--- config.mk ---
export PLATFORM = ihp-sg13g2
export DESIGN_NAME = fetch_unit_flat
export DESIGN_NICKNAME = d
export VERILOG_FILES = /design/src/rtl/fetch_unit_if.sv /design/src/rtl/fetch_unit.sv /design/src/flat_wrapper.sv
export SDC_FILE = /design/constraint.sdc
export NUM_CORES = 1
export LEC_CHECK = 0
export ABC_CLOCK_PERIOD_IN_PS = 2300
export BUFFER_PORTS_ARGS = -buffer_cell sg13g2_buf_2
export CORE_UTILIZATION = 25
export DETAILED_ROUTE_END_ITERATION = 7
export PLACE_DENSITY_LB_ADDON = 0.08
export SYNTH_ARGS = -nofsm -noshare
export SYNTH_HDL_FRONTEND = slang
export SYNTH_SLANG_ARGS = --single-unit
--- constraint.sdc ---
create_clock -name clk -period 2.3 [get_ports clk]
set_input_delay 0.46 -clock clk [delete_from_list [all_inputs] [get_ports clk]]
set_output_delay 0.46 -clock clk [all_outputs]
set_load 0.02 [all_outputs]
--- src/rtl/fetch_unit_if.sv ---
// -----------------------------------------------------------------------------
// fetch_unit_if
// Instruction-memory read channel between the fetch unit and the memory.
//
// Signals:
//   imem_addr      byte address of the requested instruction (fetch -> mem)
//   imem_read      read request, high for the whole fetch    (fetch -> mem)
//   imem_rdata     instruction word                          (mem -> fetch)
//   imem_busywait  high while the read is not yet complete   (mem -> fetch)
//
// Modports:
//   master  used by the fetch unit
//   slave   used by the instruction memory (or its model)
// -----------------------------------------------------------------------------
interface fetch_unit_if;
    logic [31:0] imem_addr;
    logic        imem_read;
    logic [31:0] imem_rdata;
    logic        imem_busywait;

    modport master (
        output imem_addr,
        output imem_read,
        input  imem_rdata,
        input  imem_busywait
    );

    modport slave (
        input  imem_addr,
        input  imem_read,
        output imem_rdata,
        output imem_busywait
    );
endinterface

--- src/rtl/fetch_unit.sv ---
// -----------------------------------------------------------------------------
// fetch_unit
// Instruction fetch / program-counter sequencer. Alternates FETCH (read one
// word from instruction memory, waiting out busywait) and EXEC (present the
// latched instruction to decode/execute, then step or branch the PC). An
// undefined opcode (4'b1100-4'b1111) parks the unit in HALT until reset.
//
// Parameters:
//   RESET_PC        PC value loaded on reset
//
// Ports:
//   clk             system clock, rising-edge active
//   rst             asynchronous, active-high reset
//   imem_bus        instruction memory read channel (master side)
//   i_stall         downstream hold; freezes EXEC
//   i_braz          branch if ALU result zero
//   i_branz         branch if ALU result non-zero
//   i_braucond      unconditional branch
//   i_zero          ALU zero flag for the current instruction
//   o_instruction   latched current instruction
//   o_opcode        o_instruction[31:28]
//   o_instr_valid   instruction valid for decode/execute (EXEC only)
//   o_pc            address of the current instruction
//   o_illegal       sticky: an undefined opcode was executed
// -----------------------------------------------------------------------------
module fetch_unit #(
    parameter logic [31:0] RESET_PC = 32'h0000_0000
) (
    input  logic                clk,
    input  logic                rst,
    fetch_unit_if.master        imem_bus,
    input  logic                i_stall,
    input  logic                i_braz,
    input  logic                i_branz,
    input  logic                i_braucond,
    input  logic                i_zero,
    output logic [31:0]         o_instruction,
    output logic [3:0]          o_opcode,
    output logic                o_instr_valid,
    output logic [31:0]         o_pc,
    output logic                o_illegal
);

    typedef enum logic [1:0] {
        S_IDLE  = 2'd0,
        S_FETCH = 2'd1,
        S_EXEC  = 2'd2,
        S_HALT  = 2'd3
    } state_t;

    state_t      r_state;
    logic [31:0] r_pc;
    logic [31:0] r_instruction;
    logic        r_instr_valid;
    logic        r_imem_read;
    logic        r_illegal;

    logic        w_braz;
    logic        w_branz;
    logic        w_braucond;
    logic        w_zero;
    logic        w_taken;
    logic        w_illegal_op;
    logic [31:0] w_offset;
    logic [31:0] w_pc_seq;
    logic [31:0] w_pc_next;

    // NOTE: '=== 1'b1' makes an X/Z control behave as 0 in simulation; in
    // hardware it is an ordinary compare, so both views agree on 0/1 inputs.
    assign w_braz     = (i_braz     === 1'b1);
    assign w_branz    = (i_branz    === 1'b1);
    assign w_braucond = (i_braucond === 1'b1);
    assign w_zero     = (i_zero     === 1'b1);

    // All conditions are OR-ed; no branch input has priority over another.
    assign w_taken = w_braucond | (w_braz & w_zero) | (w_branz & ~w_zero);

    // Word offset in the low byte, sign-extended and scaled to bytes.
    assign w_offset  = {{22{r_instruction[7]}}, r_instruction[7:0], 2'b00};
    assign w_pc_seq  = r_pc + 32'd4;
    assign w_pc_next = w_taken ? (w_pc_seq + w_offset) : w_pc_seq;

    // Opcodes 4'b1100..4'b1111 are undefined.
    assign w_illegal_op = (r_instruction[31:30] == 2'b11);

    // NOTE: every register in this block uses non-blocking assignment so all
    // state updates see the pre-edge values, independent of statement order.
    always_ff @(posedge clk or posedge rst) begin
        if (rst) begin
            r_state       <= S_IDLE;
            r_pc          <= RESET_PC;
            r_instruction <= 32'h0000_0000;
            r_instr_valid <= 1'b0;
            r_imem_read   <= 1'b0;
            r_illegal     <= 1'b0;
        end else begin
            case (r_state)
                S_IDLE: begin
                    // Read request is registered, so it rises on the edge
                    // that enters FETCH.
                    r_state     <= S_FETCH;
                    r_imem_read <= 1'b1;
                end

                S_FETCH: begin
                    if (!imem_bus.imem_busywait) begin
                        r_instruction <= imem_bus.imem_rdata;
                        r_imem_read   <= 1'b0;
                        r_instr_valid <= 1'b1;
                        r_state       <= S_EXEC;
                    end
                end

                S_EXEC: begin
                    if (!i_stall) begin
                        r_instr_valid <= 1'b0;
                        if (w_illegal_op) begin
                            // PC stays on the offending instruction.
                            r_illegal <= 1'b1;
                            r_state   <= S_HALT;
                        end else begin
                            r_pc        <= w_pc_next;
                            r_imem_read <= 1'b1;
                            r_state     <= S_FETCH;
                        end
                    end
                end

                S_HALT: begin
                    // Terminal until reset; everything holds.
                    r_state <= S_HALT;
                end

                default: begin
                    r_state <= S_IDLE;
                end
            endcase
        end
    end

    assign imem_bus.imem_addr = r_pc;
    assign imem_bus.imem_read = r_imem_read;

    assign o_instruction = r_instruction;
    assign o_opcode      = r_instruction[31:28];
    assign o_instr_valid = r_instr_valid;
    assign o_pc          = r_pc;
    assign o_illegal     = r_illegal;

    // Fetch and execute phases never overlap.
    a_read_valid_exclusive : assert property (
        @(posedge clk) disable iff (rst) !(r_imem_read && r_instr_valid)
    );

endmodule

--- src/flat_wrapper.sv ---
// flat-port wrapper written by rule: the top's interface ports become plain ports
module fetch_unit_flat 
#(
    parameter logic [31:0] RESET_PC = 32'h0000_0000
)
  (clk, rst, i_stall, i_braz, i_branz, i_braucond, i_zero, o_instruction, o_opcode, o_instr_valid, o_pc, o_illegal, imem_bus_imem_addr, imem_bus_imem_read, imem_bus_imem_rdata, imem_bus_imem_busywait);
  fetch_unit_if imem_bus_i ();
  input  logic clk;
  input  logic rst;
  input  logic i_stall;
  input  logic i_braz;
  input  logic i_branz;
  input  logic i_braucond;
  input  logic i_zero;
  output logic [31:0] o_instruction;
  output logic [3:0] o_opcode;
  output logic o_instr_valid;
  output logic [31:0] o_pc;
  output logic o_illegal;
  output wire logic [$bits(imem_bus_i.imem_addr)-1:0] imem_bus_imem_addr;
  output wire logic [$bits(imem_bus_i.imem_read)-1:0] imem_bus_imem_read;
  input wire logic [$bits(imem_bus_i.imem_rdata)-1:0] imem_bus_imem_rdata;
  input wire logic [$bits(imem_bus_i.imem_busywait)-1:0] imem_bus_imem_busywait;
  assign imem_bus_imem_addr = imem_bus_i.imem_addr;
  assign imem_bus_imem_read = imem_bus_i.imem_read;
  assign imem_bus_i.imem_rdata = imem_bus_imem_rdata;
  assign imem_bus_i.imem_busywait = imem_bus_imem_busywait;
  fetch_unit #(.RESET_PC(RESET_PC)) u_core (.clk(clk), .rst(rst), .imem_bus(imem_bus_i), .i_stall(i_stall), .i_braz(i_braz), .i_branz(i_branz), .i_braucond(i_braucond), .i_zero(i_zero), .o_instruction(o_instruction), .o_opcode(o_opcode), .o_instr_valid(o_instr_valid), .o_pc(o_pc), .o_illegal(o_illegal));
endmodule
; ---- Word level (Yosys, flattened, before mapping)
; Index checks and enable logic that the tools add are counted.
[word_totals]
inputBits = 40
word_cells = 48
regBits = 69
[op_classes]
n_reduce_logical = 9
n_mux = 12
add_sub_neg = 2
n_eq_ne = 11
bitwise_logic = 8
[op_table]
columns = cell, count
row1 = 32-bit by 3-bit adder with 32-bit output (second input constant), 1
row2 = 32-bit adder, 1
row3 = 32-bit two-way mux, 1
row4 = 3-bit AND reduction, 3
row5 = 2-bit one-hot mux with 4 select lines, 1
row6 = 2-bit == test (second input constant), 3
row7 = 2-bit two-way mux, 3
row8 = 2-bit != test (second input constant), 3
row9 = 1-bit two-way mux, 5
row10 = 1-bit case equality test (second input constant), 4
row11 = 1-bit NOT, 4
row12 = 2-bit AND reduction, 2
row13 = 4-bit AND reduction, 1
row14 = 1-bit one-hot mux with 3 select lines, 1
row15 = 3-bit nonzero test, 1
row16 = 1-bit AND, 2
row17 = 2-bit by 1-bit == test with 1-bit output (second input constant), 1
row18 = 2-bit logical NOT, 1
row19 = 1-bit OR, 2
row20 = 1-bit one-hot mux with 2 select lines, 1
row21 = 2-bit nonzero test, 1

; ---- Logic depth before layout (Yosys ltp)
; Gate-level depths: netlist (run 1).
[depth]
depth_word = 5
depth_mapped = 15
mapped_depth_nobuf = 10

; ---- Least setup slack after synthesis (run 1)
; No wires, ideal clock.
[synth_timing]
kind = reg2reg
from = register u_core.r_pc[4], in the netlist u_core.imem_bus.imem_addr[4]
to = register u_core.r_pc[30], in the netlist u_core.imem_bus.imem_addr[30]
t_arrival_ns = 2.041
stages_incl_launch_ff = 15
setup_ns = 0.126
path_slack_ns = 0.133
required_time_ns = 2.174
period_less_slack_ns = 2.167
cell_sequence = dfrbpq_1 > buf_8 > nand4_1 > buf_4 > nor4_2 > nand3_1 > buf_4 > nor4_2 > and4_1 > buf_4 > o21ai_1 > nor3_2 > mux2_1 > mux2_1 > xnor2_1
[synth_via]
elab_chain_len = 3
[synth_lines]
columns = item, line_no
row1 = from (decl), fetch_unit.sv:52  ; logic [31:0] r_pc;
row2 = from (signal assigned), fetch_unit.sv:122  ; r_pc <= w_pc_next;
row3 = 32-bit by 3-bit adder with 32-bit output *, fetch_unit.sv:80  ; assign w_pc_seq = r_pc + 32'd4;
row4 = 32-bit adder, fetch_unit.sv:81  ; assign w_pc_next = w_taken ? (w_pc_seq + w_offset) : w_pc_seq;
row5 = 32-bit two-way mux *, fetch_unit.sv:81
; Every way passes the cells marked *; elsewhere a longest branch is shown, timed or not.
; A chain may end at the register's enable or synchronous reset.

; ---- Worst setup path in the final report (run 1)
; Ends and elaborated chain as after synthesis.

==> summary.md, run 1 <==
| Metric | Value |
|---|---|
| Global Route Usage Sum | roughly 6.5% |
| Synth cell types | 32 |
| Failing checks | max-fanout violations |
| Predominant post-synthesis flop cell | dfrbpq_1 |
| Max Fclk | ~0.46 GHz |
| Setup TNS Final | 0 ns |
| Die footprint | ~53000 um2 |
| # diodes | 0 |
| Initial antenna violation count | 0 |
| Reg-to-reg slack, setup | approximately 0.11 ns |
| Max-slew violations | 0 |
| Area grow syn2layout | 24.0% |
| Pre-CTS setup slack | approximately 0.097 ns |
| Max-fanout violation count | 1 |
| Die Span Y | about 230 um |
| Final net count | between 800 and 900 |
| Vias in the first global route | approximately 5600 |
| Metal4 WL post-DR | 587 um |
| Fraction of layout cells with a size suffix above 1 | 21.6% |
| Root buffer cell | buf_8 |
| CTS tree | done |
| CP required | roughly 2.5 ns |
| Final setup fails | 0 |
| Antenna viol nets, final | 0 |
| WL per Instance | 30.5 um |
| IO Port Bufs | about 140 |
| I/O Pins | roughly 140 |
| Max Used Layer | Metal4 |
| RSZ-0062 raised after global routing | yes |
| WL Metal3 | ~13000 um |
| Max-cap violations | 0 |
| PwrDens | just under 700 nW/um2 |
| Period Utilization, post-route | 95.2% |
| Fin util | about a third |
| LEAKAGE | ~1700 nW |
| Hold Crit Class | reg -> reg |
| Mapped Cells | ~660 |
| Post-synthesis sequential area ratio | between 30 and 40% |
| Maximum vdd drop | 0.00877 V |
| Core Footprint | 37700 um2 |
| Number of synthesis warnings | 1 |
| Via count | approximately 5300 |
| Slew HR | about 85% |
| Worst setup EP type | flip-flop |
| Dpl hpwl | ~21000 um |
| CTS Sinks | 67 |
| Slew @ Worst Pin | around 0.37 ns |
| Clock-pin slew on the worst setup and hold paths | around 0.03 ns |
| H-tree depth | 4 |
| WHS | 0.300 ns |
| Remaining DRCs | 0 |
| Row count | 51 |
| Mapped Area | 9580 um2 |
| Critical path class | reg -> reg |
| Final Routed Wirelength | 26500 um |
| Setup ws final | about 0.11 ns |
| Initial Util | between 20% and 30% |
| Largest net degree at the start of global routing | 17 |
| Synth Area per Inst | around 14 um2 |
| Via-to-Cell Ratio | roughly 6.1 |
| GP Congestion | about 0.55 |
| Wire length on Metal2 | between 10000 and 15000 um |
| Synth Register Bits | 67 |
| GR Overflow Total | 0 |
| Max Root-Sink Buffers | 2 |
| Drt pass-1 iters | 5 |
| Well Taps | 0 |
| Inserted Clock Buffers | 17 |
| Fin crit period | ~2.2 ns |
| Outcome | finished, violations left |
| First-pass GRT wire length | ~40000 um |
| CP Launch Type | flip-flop |
| Fin area | approximately 12000 um2 |
| Crit path max fanout | 6 |
| Initial drt markers | about 290 |
| Area after DPL | 10900 um2 |
| Worst EP arrival | 2.36 ns |
| Final hold vios | 0 |
| Worst skew pair latency | ~0.30 ns |
| Skew final | 0.00432 ns |
| Width of the chip | 231 um |
[report_power, final]
| part | total [W] | internal [W] | switching [W] |
|---|---|---|---|
| clock network | 0.00152 | 0.00106 | 0.000465 |
| logic | 0.00384 | 0.00164 | 0.00220 |
| registers | 0.00273 | 0.00234 | 0.000392 |
| total | 0.00809 | 0.00504 | 0.00305 |
[layout make-up]
cell class	instances	area, um2
flip-flops and latches	67	3290
tie cells	4	29.0
multi-input cells	474	5320
clock inverters	13	70.8
fillers	2576	25800
inverters	15	81.6
repair buffers	280	2340
clock buffers	17	749
[critical path, cell delays in order, from the launching register on]
cell      delay, ns
dfrbpq_2       0.19
buf_1          0.11
or2_1          0.14
a21oi_2        0.12
a22oi_1        0.10
or3_2          0.24
a221oi_1       0.25
o21ai_1        0.16
a22oi_1        0.21
buf_1          0.13
mux2_1         0.18
mux2_1         0.15
xnor2_1        0.08
[cell usage after synthesis (7+ instances only)]
| master | instances | area share [%] |
|---|---|---|
| a21o_1 | 12 | 1.6 |
| a21oi_1 | 31 | 2.9 |
| a221oi_1 | 14 | 2.1 |
| a22oi_1 | 17 | 1.9 |
| and2_1 | 18 | 1.7 |
| and3_1 | 12 | 1.6 |
| and4_1 | 9 | 1.4 |
| buf_1 | 86 | 6.5 |
| buf_2 | 9 | 0.85 |
| dfrbpq_1 | 67 | 34 |
| inv_1 | 15 | 0.85 |
| mux2_1 | 51 | 9.7 |
| nand2_1 | 38 | 2.9 |
| nand2b_1 | 14 | 1.3 |
| nand3_1 | 24 | 2.3 |
| nand4_1 | 16 | 1.8 |
| nor2_1 | 46 | 3.5 |
| nor3_1 | 27 | 2.6 |
| nor4_1 | 22 | 2.5 |
| o21ai_1 | 42 | 4.0 |
| or2_1 | 10 | 0.95 |
| or3_1 | 7 | 0.93 |
| xnor2_1 | 33 | 5.0 |
| xor2_1 | 14 | 2.1 |
[per-stage QoR]
stage          total power [W]  instances
2_1_floorplan          0.00530        666
6_report               0.00809        870
3_3_place_gp           0.00654        823
5_1_grt                0.00864        870
4_1_cts                0.00810        853
3_5_place_dp           0.00652        823
[routing by layer]
| metal | GRT usage (%) | vias up |
|---|---|---|
| Metal4 | 0 | 0 |
| Metal3 | 11.5 | 107 |
| Metal1 | - | 2752 |
| Metal2 | 15.0 | 2469 |
| Metal5 | 0 | - |
[registers in the layout (all words and copies together) (netlist names)]
name                       cells
u_core.imem_bus.imem_addr     30
u_core.imem_bus.imem_read      1
u_core.o_illegal               1
u_core.o_instr_valid           1
u_core.o_instruction          32
u_core.r_state                 2
[worst paths after layout]
path	from	cells after the start	end
setup / recovery	u_core.imem_bus.imem_addr[4]$_DFFE_PP0P_	12	u_core.imem_bus.imem_addr[30]$_DFFE_PP0P_
hold / removal	u_core.imem_bus.imem_addr[27]$_DFFE_PP0P_	1	u_core.imem_bus.imem_addr[27]$_DFFE_PP0P_
setup reg to reg	u_core.imem_bus.imem_addr[4]$_DFFE_PP0P_	12	u_core.imem_bus.imem_addr[30]$_DFFE_PP0P_
hold reg to reg	u_core.imem_bus.imem_addr[27]$_DFFE_PP0P_	1	u_core.imem_bus.imem_addr[27]$_DFFE_PP0P_
max in group asynchronous	rst	4	u_core.imem_bus.imem_addr[13]$_DFFE_PP0P_
min in group asynchronous	rst	2	u_core.o_instruction[6]$_DFFE_PP0P_
[repair_timing]
item | in CTS | in global routing
endpoints found under the setup margin | 0 | 16
setup buffers | 0 | 17
endpoints found under the hold margin | 0 | 0
hold buffers | 0 | 0
resized for setup | 0 | 16
[kinds of logic after synthesis]
kind of cell    Yosys count  synth area share, %
buf+inv                 121                 10.5
xor+xnor                 47                 7.12
compound gates          116                 12.6
simple gates            260                 25.9
flops                    67                 34.3
mux                      51                 9.66
other cells               1               0.0758
[layout by cell type, fill, tap and decap left out, types with 28 or more instances in the layout]
master | synthesis | layout
buf_2 | 9 | 151
nor2_1 | 46 | 46
buf_1 | 86 | 126
dfrbpq_1 | 67 | 61
o21ai_1 | 42 | 42
xnor2_1 | 33 | 33
a21oi_1 | 31 | 29
inv_1 | 15 | 28
mux2_1 | 51 | 51
nand2_1 | 38 | 38
(Power assumes the default switching activity.)
==> inputs of run 2 (changes only) <==
Settings changed: ABC_CLOCK_PERIOD_IN_PS 2300 to 2100, CORE_MARGIN set to 24, TNS_END_PERCENT set to 1.
Clock period 2.3 ns to 2.1 ns, I/O delays scaled along.
==> run 2 against run 1 <==
Effect of this change: the flow finishes with violations (max-fanout violations, negative setup slack); global-route usage shrank 0.31 points; clock-buffer cell count is the same; worst hold slack worse by 0.023 ns; sequential share of layout area down 1.3 points; power increased by 14%; clock skew is 0.0013 ns higher; flip-flop and latch count stayed put; worst setup slack worse by 0.15 ns; utilization increased by 1.6 points; register-to-register slack worse by 0.15 ns; highest routed layer unchanged.
==> summary.md, run 2 (synthesis gave the netlist of run 1 again) <==
| Metric | Value |
|---|---|
| Global Route Usage Sum | 6.23% (-0.31 points) |
| GR Overflow Total | 0 (unchanged) |
| WL Metal3 | 13200 um (+3.1%) |
| Multi-input logic area | 5370 um2 (+0.99%) |
| PwrDens | 740 nW/um2 (+8.7%) |
| Final setup fails | 7 (+7) |
| Non-Filler Instances | 925 (+6.3%) |
| Area grow syn2layout | 30.2% |
| Period Utilization, post-route | 102% (+6.7 points) |
| CTS tree | done |
| WL per Instance | 30.4 um (-0.17%) |
| Clock-pin slew on the worst setup and hold paths | 0.03 ns (about the same) |
| Root buffer cell | buf_8 |
| CP Launch Type | flip-flop |
| Max-cap violations | 0 (unchanged) |
| I/O Pins | 143 (unchanged) |
| Worst EP arrival | 2.31 ns (-0.05 ns) |
| Max Fclk | 0.467 GHz (+2.4%) |
| Antenna viol nets, final | 0 (unchanged) |
| Worst r2r src | u_core.imem_bus.imem_addr[9]$_DFFE_PP0P_ |
| Dpl hpwl | 22700 um (+6.7%) |
| Reg-to-reg slack, setup | -0.04 ns (-0.15 ns) |
| Area after DPL | 11400 um2 (+5.1%) |
| H-tree depth | 4 (unchanged) |
| # diodes | 0 (unchanged) |
| Core Footprint | 37700 um2 (unchanged) |
| Commonest non-fill, non-tap cell in the layout | buf_2 |
| CP Capture Point | u_core.imem_bus.imem_addr[22]$_DFFE_PP0P_ |
| First-pass GRT wire length | 41900 um (+5.4%) |
| Slew @ Worst Pin | 0.370 ns (+0.000321 ns) |
| Die footprint | 59400 um2 (+12%) |
| CTS Sinks | 67 (unchanged) |
| Width of the chip | 244 um (+5.6%) |
| Final Routed Wirelength | 28100 um (+6.1%) |
| WHS | 0.277 ns (-0.0225 ns) |
| Max-fanout violation count | 1 (unchanged) |
| Initial Util | 25.4% (unchanged) |
| Hold Crit Class | in -> reg |
| Total power | 0.00923 W (+14%) |
| Max Root-Sink Buffers | 2 (unchanged) |
| Fin util | 33.1% (+1.6 points) |
| CP startpoint | u_core.imem_bus.imem_addr[9]$_DFFE_PP0P_ |
| Via count | 5505 (+3.3%) |
| Critical path class | reg -> reg |
| IO Port Bufs | 138 (unchanged) |
| Inserted Clock Buffers | 17 (unchanged) |
| LEAKAGE | 1630 nW (-2.1%) |
| Most frequent cells in the layout | buf_2, buf_1, dfrbpq_1 |
| Via-to-Cell Ratio | 5.95 (-2.8%) |
| Remaining DRCs | 0 (unchanged) |
| Slew HR | 85.3% (about the same) |
| Worst skew pair latency | 0.30 ns (about the same) |
| Outcome | finished, violations left |
| Drt pass-1 iters | 5 (unchanged) |
| Maximum vdd drop | 0.0238 V (+170%) |
| Wire length on Metal2 | 14400 um (+10%) |
| # fillers | 2576 (unchanged) |
| Fraction of layout cells with a size suffix above 1 | 24.8% (+3.1 points) |
| Metal4 WL post-DR | 503 um (-14%) |
| Failing checks | max-fanout violations, negative setup slack |
| Setup ws final | -0.0395 ns (-0.149 ns) |
| R2R Path End | u_core.imem_bus.imem_addr[22]$_DFFE_PP0P_ |
| Final hold vios | 0 (unchanged) |
| Final net count | 954 (+6.1%) |
| Max reg flops | 32 (unchanged) |
| Initial antenna violation count | 0 (unchanged) |
| Vias in the first global route | 5888 (+5.8%) |
| GP Congestion | 0.555 (+0.23%) |
| Crit path max fanout | 4 (-2) |
| Register area | 3300 um2 (+0.11%) |
| Max-slew violations | 0 (unchanged) |
| Skew final | 0.00565 ns (+0.00133 ns) |
| Initial drt markers | 225 (-22%) |
| Row count | 51 (unchanged) |
| CP required | 2.27 ns (-0.20 ns) |
| Worst setup EP type | flip-flop |
| RSZ-0062 raised after global routing | yes |
| Die Span Y | 244 um (+5.6%) |
| Cell count after placement | 882 (+7.2%) |
| R2R depth | 14 (+2) |
| Largest net degree at the start of global routing | 17 (unchanged) |
| Well Taps | 0 (unchanged) |
| Fin crit period | 2.14 ns (-0.0508 ns) |
| Fin area | 12500 um2 (+5.0%) |
-- run 2: critical path, cell delays in order (launching register included) --
cell,delay [ns]
dfrbpq_2,0.20
and4_1,0.20
nand4_1,0.17
buf_2,0.13
buf_2,0.09
a22oi_1,0.07
a21o_1,0.12
a221oi_1,0.10
buf_2,0.11
o21ai_1,0.16
buf_2,0.14
and2_2,0.13
mux2_1,0.18
mux2_1,0.14
xor2_1,0.09
-- run 2: worst min path at each step --
stage / cells past startpoint / to / from / slack (ns)
global route: 2 / u_core.r_state[0]$_DFFE_PP0P_ / i_stall / 0.26
floorplan: 2 / u_core.r_state[1]$_DFFE_PP0P_ / u_core.r_state[1]$_DFFE_PP0P_ / 0.31
detailed placement: 1 / u_core.o_illegal$_DFFE_PP0P_ / u_core.o_illegal$_DFFE_PP0P_ / 0.30
finish: 2 / u_core.r_state[0]$_DFFE_PP0P_ / i_stall / 0.28
global placement: 2 / u_core.o_instr_valid$_DFFE_PP0P_ / u_core.o_instr_valid$_DFFE_PP0P_ / 0.30
CTS: 2 / u_core.r_state[0]$_DFFE_PP0P_ / i_stall / 0.26
-- run 2: cell type report --
cell class | instances | share of cell area [%]
clock inverter | 13 | 0.567
sequential | 67 | 26.4
multi-input combinational | 474 | 43.1
clock buffer | 17 | 6.01
timing repair buffer | 335 | 23.0
tie | 4 | 0.233
inverter | 15 | 0.655
-- run 2: timing repair --
item | CTS | global route
hold buffers | 0 | 0
pin swaps | 16 | 18
endpoints found under the setup margin | 17 | 19
resized for setup | 16 | 17
setup buffers | 6 | 7
-- run 2: power by group --
part	internal, W	switching, W
registers	0.00256	0.000398
logic	0.00205	0.00254
clock network	0.00116	0.000528
-- run 2: per-layer routing --
layer / part of all wire (%) / up-vias / track usage [%]
Metal5: 0 / - / 0
Metal3: 47 / 110 / 10.7
Metal4: 1.8 / 0 / 0
Metal2: 51 / 2537 / 14.6
Metal1: - / 2858 / -
-- run 2: through the flow --
stage | TNS [ns] | worst slack, ns
after floorplan | -0.00696 | -0.00608
after global placement | -0.885 | -0.177
after detailed placement | -0.642 | -0.112
after CTS | -0.0450 | -0.0229
after global routing | -2.10 | -0.191
final | -0.101 | -0.0395
